`src/rtl/serial_addsub_pkg.sv`:
```
// Shared types and helpers for the digit-serial adder/subtractor.
// Holds the FSM state encoding and the counter sizing rule.
package serial_addsub_pkg;

    typedef enum logic [1:0] {
        IDLE = 2'd0,
        RUN  = 2'd1,
        DONE = 2'd2
    } state_t;

    // A single-digit run still needs a one-bit counter.
    function automatic int cnt_width(input int n);
        return (n > 1) ? $clog2(n) : 1;
    endfunction

endpackage

```
`src/rtl/addsub_digit.sv`:
```
// Combinational DIGIT-bit ripple of full-adder cells.
// Also exposes the carry into the top bit for overflow detection.
module addsub_digit #(
    parameter int DIGIT = 1
) (
    input  logic [DIGIT-1:0] x,
    input  logic [DIGIT-1:0] y,
    input  logic             ci,
    output logic [DIGIT-1:0] s,
    output logic             co,
    output logic             c_msb_in
);

    logic [DIGIT:0] c;

    always_comb begin
        s    = '0;
        c    = '0;
        c[0] = ci;
        for (int i = 0; i < DIGIT; i++) begin
            s[i]     = x[i] ^ y[i] ^ c[i];
            c[i+1]   = (x[i] & y[i]) | (c[i] & (x[i] ^ y[i]));
        end
    end

    assign co       = c[DIGIT];
    assign c_msb_in = c[DIGIT-1];

endmodule

```
`src/rtl/serial_addsub.sv`:
```
// Digit-serial adder/subtractor: parallel load, LSB-first processing,
// one ripple slice and a registered carry, start/done handshake.
module serial_addsub
    import serial_addsub_pkg::*;
#(
    parameter int WIDTH = 8,
    parameter int DIGIT = 1
) (
    input  logic             clk,
    input  logic             rst,
    input  logic             start,
    input  logic             sub,
    input  logic [WIDTH-1:0] a,
    input  logic [WIDTH-1:0] b,
    input  logic             cin,
    output logic             busy,
    output logic             done,
    output logic [WIDTH-1:0] sum,
    output logic             cout,
    output logic             overflow
);

    localparam int N  = WIDTH / DIGIT;
    localparam int CW = cnt_width(N);

    state_t           state;
    logic [WIDTH-1:0] a_sr;
    logic [WIDTH-1:0] b_sr;
    logic [WIDTH-1:0] acc;
    logic [WIDTH-1:0] acc_next;
    logic [CW-1:0]    cnt;
    logic             carry;
    logic [DIGIT-1:0] s;
    logic             co;
    logic             c_msb_in;
    logic             last;

    addsub_digit #(.DIGIT(DIGIT)) u_slice (
        .x        (a_sr[DIGIT-1:0]),
        .y        (b_sr[DIGIT-1:0]),
        .ci       (carry),
        .s        (s),
        .co       (co),
        .c_msb_in (c_msb_in)
    );

    // New digit enters at the top so the first digit ends at bit 0.
    always_comb begin
        acc_next                   = acc >> DIGIT;
        acc_next[WIDTH-1 -: DIGIT] = s;
    end

    assign last = (cnt == CW'(N - 1));

    always_ff @(posedge clk) begin
        if (rst) begin
            state    <= IDLE;
            busy     <= 1'b0;
            done     <= 1'b0;
            sum      <= '0;
            cout     <= 1'b0;
            overflow <= 1'b0;
            cnt      <= '0;
            carry    <= 1'b0;
            a_sr     <= '0;
            b_sr     <= '0;
            acc      <= '0;
        end else begin
            case (state)
                IDLE, DONE: begin
                    done <= 1'b0;
                    if (start) begin
                        a_sr  <= a;
                        b_sr  <= sub ? ~b : b;
                        carry <= cin ^ sub;
                        cnt   <= '0;
                        state <= RUN;
                        busy  <= 1'b1;
                    end else begin
                        state <= IDLE;
                        busy  <= 1'b0;
                    end
                end
                RUN: begin
                    acc   <= acc_next;
                    a_sr  <= a_sr >> DIGIT;
                    b_sr  <= b_sr >> DIGIT;
                    carry <= co;
                    cnt   <= cnt + CW'(1);
                    if (last) begin
                        sum      <= acc_next;
                        cout     <= co;
                        overflow <= c_msb_in ^ co;
                        state    <= DONE;
                        busy     <= 1'b0;
                        done     <= 1'b1;
                    end
                end
                default: begin
                    state <= IDLE;
                    busy  <= 1'b0;
                    done  <= 1'b0;
                end
            endcase
        end
    end

endmodule

```
`config.mk`:
```
export PLATFORM = ihp-sg13g2
export DESIGN_NAME = serial_addsub
export DESIGN_NICKNAME = d
export VERILOG_FILES = /design/src/rtl/serial_addsub_pkg.sv /design/src/rtl/addsub_digit.sv /design/src/rtl/serial_addsub.sv
export SDC_FILE = /design/constraint.sdc
export NUM_CORES = 1
export LEC_CHECK = 0
export ABC_CLOCK_PERIOD_IN_PS = 1300
export BUFFER_PORTS_ARGS = -buffer_cell sg13g2_buf_2
export CORE_MARGIN = 22
export CORE_UTILIZATION = 30
export DETAILED_ROUTE_END_ITERATION = 10
export PLACE_DENSITY = 0.6
export SLEW_MARGIN = 0
export SYNTH_ARGS = -nofsm -noshare
export SYNTH_HDL_FRONTEND = slang
export SYNTH_HIERARCHICAL = 1
export SYNTH_SLANG_ARGS = --single-unit
```
`constraint.sdc`:
```
create_clock -name clk -period 1.3 [get_ports clk]
set_clock_uncertainty 0.2 [all_clocks]
set_input_delay 0.195 -clock clk [delete_from_list [all_inputs] [get_ports clk]]
set_output_delay 0.195 -clock clk [all_outputs]
set_load 0.02 [all_outputs]
```
==> results of run 1 <==
layout make-up:
cell class	instances	area [µm²]	share of cell area, %
sequential	40	1960	44.3
inverter	1	5.44	0.123
multi-input combinational	140	1390	31.4
tie	40	290	6.56
clock buffer	9	131	2.95
timing repair buffer	66	653	14.8
through the flow:
| stage | std cells | power (µW) | cell area, µm² | hold slack (ns) | utilization (%) |
|---|---|---|---|---|---|
| floorplan | 242 | 1930 | 3980 | 0.0741 | - |
| global placement | 278 | 1960 | 4150 | 0.0909 | 34.1 |
| detailed placement | 278 | 1960 | 4150 | 0.0908 | 34.1 |
| CTS | 296 | 2510 | 4430 | 0.00565 | 36.4 |
| global route | 296 | 2580 | 4430 | 0.0107 | 36.4 |
| finish | 296 | 2490 | 4430 | 0.0107 | 36.4 |
final timing paths:
check | from | endpoint | depth (start not counted)
worst max-delay path | state[0] | a_sr[1] | 4
worst min-delay path | b[7] | b_sr[7] | 4
worst max register to register | state[0] | a_sr[1] | 4
worst min register to register | overflow | overflow | 2
cell families after synthesis:
logic type | Yosys count
AND/OR/NAND/NOR | 62
flip-flops | 40
buffers and inverters | 22
multiplexers | 2
AO/OA/AOI/OAI | 64
other | 1
XOR/XNOR | 12
Yosys cell counts (all sizes together):
| cell type | instances | area share [%] |
|---|---|---|
| xnor2 | 2 | 0.79 |
| and3 | 1 | 0.34 |
| a21oi | 38 | 9.5 |
| a21o | 2 | 0.69 |
| nand3 | 28 | 6.9 |
| nand2 | 17 | 3.3 |
| nand2b | 3 | 0.88 |
| a22oi | 15 | 4.4 |
| mux2 | 2 | 0.98 |
| xor2 | 10 | 3.9 |
| inv | 1 | 0.15 |
| nor2b | 3 | 0.83 |
| o21ai | 9 | 2.2 |
| nor2 | 4 | 0.79 |
| nor4 | 1 | 0.29 |
| buf | 21 | 9.1 |
| nand3b | 1 | 0.34 |
| dfrbpq | 40 | 53 |
| tiehi | 1 | 0.20 |
| nor3 | 4 | 1.4 |
worst reg2reg max path, stage by stage (launching register included):
cell and delay, ns:
dfrbpq_1 0.24, nor2b_2 0.23, buf_1 0.22, a22oi_1 0.12, a21oi_1 0.08
flip-flops by register name, indices dropped and copies added, names as in the netlist:
register,flops
done,1
state,2
acc,7
a_sr,8
carry,1
sum,8
cout,1
overflow,1
b_sr,8
cnt,3
layer usage:
metal	routed length, µm	vias up	track usage, %
Metal1	-	897	-
Metal5	0	-	0
Metal2	3520	716	9.88
Metal3	3000	4	6.31
Metal4	28	0	0
power by group through the flow:
stage	Sequential [µW]	Clock, µW	Combinational (µW)
after floorplan	1760	0	175
after global placement	1760	0	198
after detailed placement	1760	0	199
after CTS	1740	553	216
after global routing	1740	599	239
final	1740	536	215
==> results.cfg, run 1 <==
[run_status]
outcome = finished, final reports clean

[sta]
period_minus_slack_ns = 1.22
slew_headroom_pct = 93.1
setup_violations = 0
worst_slack_ns = 0.0777
fin_setup_tns_ns = 0
hold_viol = 0
drv_slew = 0
rsz0062_at_grt = no
drv_fanout = 0
finalCritPeriodShare_pct = 94.0
max_clock_freq_mhz = 818
worst-slew-pin-transition_ns = 0.173

[detailed_routing]
drt-initial-drc-count = 79
vias = 1617
postRouteAntennaNets = 0
detail_route.wl_per_cell_um = 22.1
firstDrtPassIters = 3
route.detailed.drc = 0
via_per_inst = 5.46
routed_wl_um = 6550

[power]
p_sw_uw = 423
power.internal_uw = 2070
p_per_area_nw_per_um2 = 563
p_comb_share_pct = 8.6
vdd_drop_max_mv = 2.61
sequentialPowerShare_pct = 69.8
power_frac_clock_pct = 21.5
swShare_pct = 17.0
p_leak_uw = 0.496

[synth]
synth_cells = 203
synth_cell_types = 27
ys.warnings.count = 4
synth-seq-area-share_pct = 53.0
yosys_register_bits = 40
synth_compound_area_share_pct = 16.8
syn_area_um2 = 3700
synth_comb_area_leader = compound AO/OA/AOI/OAI gates
synth_area_per_cell_um2 = 18.2
synth_xor_area_share_pct = 4.71
yosys.area_share.simple_pct = 15.1
muxShareOfSynthArea_pct = 0.982

[critical_path]
cp_cell_sequence = nor2b_2 > buf_1 > a22oi_1 > a21oi_1
arrival_ns = 1.13
rrSetupSlack_ns = 0.08
cp.required_ns = 1.20
critPathLaunchType = flip-flop
slowest_delay_ns = 0.24
critPathCaptureType = flip-flop
critPathSlowestCell = dfrbpq_1
critPathMaxFanout = 8
path_buf_inv = 1
crit_family = flip-flops
criticalPathCategory = reg2reg

[floorplanning]
die_width_um = 155
pin_count = 33
num_tap_cells = 0
die_y_um = 155
start_util_pct = 30.4
core-area_um2 = 12200
rows = 29
dieArea_um2 = 24000

[grt]
grt_pass1_wl_um = 10500
antenna_found_initial = 0
grt.total_usage_pct = 3.94
grt_remaining_overflow = 0
grt_pass1_vias = 1698
grt_max_degree = 9

[clock_network]
cts_root_buffer = buf_4
cts-buffers-inserted = 9
cts_tree = done
post-cts-setup-buffer-count = 0
clock-sinks = 40
post_cts_resized = 0
cts_buffer_depth = 2
htree_levels = 3
cts.clk_slew.worst_paths_ns = 0.04
ctsHoldBuffers = 9
clk_latency_ns = 0.23

[place]
portBuffers = 32
post-place-ws_ns = 0.104
place_congestion = 0.498
hpwlAfterDp_um = 4950

[final_layout]
num-nets-final = 319
final_cell_mix = dfrbpq_1 (40), tiehi (40), buf_2 (38), a21oi_1 (37), nand3_1 (28)
n_antenna_cell = 0
drive_above_1_share_pct = 18.6
nFillCells = 804
area_delta_synth_final_pct = 19.8

[min_path]
hold_path_class = in2reg

[job]
cap_violations = 0
Note: power is estimated with default switching activity, not from simulation.
==> run 2, diff against run 1 <==
- CELL_PAD_IN_SITES_DETAIL_PLACEMENT: unset -> 0
- CELL_PAD_IN_SITES_GLOBAL_PLACEMENT: unset -> 1
- PLACE_DENSITY: 0.6 -> 0.69
==> results.cfg, run 2 (synthesis gave the netlist of run 1 again) <==
[critical_path]
reg2reg_depth = 4
arrival_ns = 1.06
cp.required_ns = 1.20
critPathLaunchType = primary input
critPathCaptureType = flip-flop
critPathMaxFanout = 8
criticalPathCategory = in2reg

[detailed_routing]
firstDrtPassIters = 4
wl_metal2_um = 3560
drt-initial-drc-count = 66
postRouteAntennaNets = 0
detail_route.wl_per_cell_um = 22.6
vias = 1604
wl_metal3_um = 3120
wl_metal4_um = 40
routed_wl_um = 6730
top_layer = Metal4
route.detailed.drc = 0
via_per_inst = 5.38

[place]
portBuffers = 32
place_congestion = 0.493
hpwlAfterDp_um = 5290

[run_status]
outcome = finished, final reports clean

[sta]
period_minus_slack_ns = 1.16
fin_setup_tns_ns = 0
worst-slew-pin-transition_ns = 0.182
finalCritPeriodShare_pct = 89.4
setup_violations = 0
max_clock_freq_mhz = 861
drv_fanout = 0
whs_ns = 0.0317
hold_viol = 0
drv_slew = 0
rsz0062_at_grt = no
slew_headroom_pct = 92.7

[final_layout]
area_delta_synth_final_pct = 20.1
final_cell_mix = dfrbpq_1 (40), tiehi (40), a21oi_1 (37), buf_2 (37), nand3_1 (28)
final_util_pct = 36.5
largestRegisters = a_sr (8), b_sr (8), sum (8)
n_antenna_cell = 0
num-nets-final = 321
drive_above_1_share_pct = 18.1
nFillCells = 819

[floorplanning]
rows = 29
die_width_um = 155
pin_count = 33
die_y_um = 155
core-area_um2 = 12200
dieArea_um2 = 24000
num_tap_cells = 0
start_util_pct = 30.4

[clock_network]
clock-sinks = 40
htree_levels = 3
clk_latency_ns = 0.22
cts_tree = done
cts_buffer_depth = 2
cts-buffers-inserted = 9
post_cts_resized = 0
cts.clk_slew.worst_paths_ns = 0.04
cts_root_buffer = buf_4

[min_path]
holdPathStages = 4
hold_path_class = in2reg

[grt]
grt_pass1_vias = 1765
grt_pass1_wl_um = 11000
grt_max_degree = 9
antenna_found_initial = 0
grt.total_usage_pct = 4.18
grt_remaining_overflow = 0

[power]
p_comb_share_pct = 8.8
swShare_pct = 16.3
vdd_drop_max_mv = 4.34
power_frac_clock_pct = 20.8
p_per_area_nw_per_um2 = 557
power.internal_uw = 2070
sequentialPowerShare_pct = 70.4
p_leak_uw = 0.492
p_sw_uw = 404

[job]
cap_violations = 0
[run 2: timing repair]
action	in CTS	in global routing
hold endpoints to repair	9	0
setup buffers	0	0
hold buffers	9	0
endpoints found under the setup margin	0	0
[run 2: power by group through the flow]
stage | logic [µW] | clock network [µW] | registers, µW
2_1_floorplan | 175 | 0 | 1760
3_3_place_gp | 203 | 0 | 1760
3_5_place_dp | 203 | 0 | 1760
4_1_cts | 220 | 540 | 1740
5_1_grt | 246 | 580 | 1740
6_report | 219 | 514 | 1740
[run 2: critical path, cell delays in order]
cell	delay, ns
dlygate4sd3_1	0.37
buf_2	0.11
buf_1	0.15
buf_2	0.15
a21oi_1	0.08
[run 2: final cells by class]
type,count,area (µm²),share of cell area [%]
repair buffers,68,666,15.0
tie cells,40,290,6.54
clock buffers,9,131,2.94
multi-input cells,140,1390,31.3
inverters,1,5.44,0.123
flip-flops and latches,40,1960,44.1
[run 2: final timing paths]
path / startpoint / to / slack, ns
setup / recovery: rst / a_sr[5] / 0.14
hold / removal: b[3] / b_sr[3] / 0.03
setup reg to reg: state[0] / sum[6] / 0.15
hold reg to reg: a_sr[1] / a_sr[1] / 0.10
[run 2: per-layer routing]
| layer | global-route usage (%) | vias to the layer above |
|---|---|---|
| Metal5 | 0 | - |
| Metal4 | 0 | 0 |
| Metal2 | 9.98 | 693 |
| Metal3 | 7.06 | 9 |
| Metal1 | - | 902 |
[run 2: metrics by stage]
stage               power, µW  setup slack, ns  area (µm²)  instances
floorplan                1930            0.230        3980        242
global placement         1960            0.161        4160        280
detailed placement       1960            0.145        4160        280
CTS                      2500            0.128        4440        298
global route             2570           0.0449        4440        298
finish                   2480            0.138        4440        298
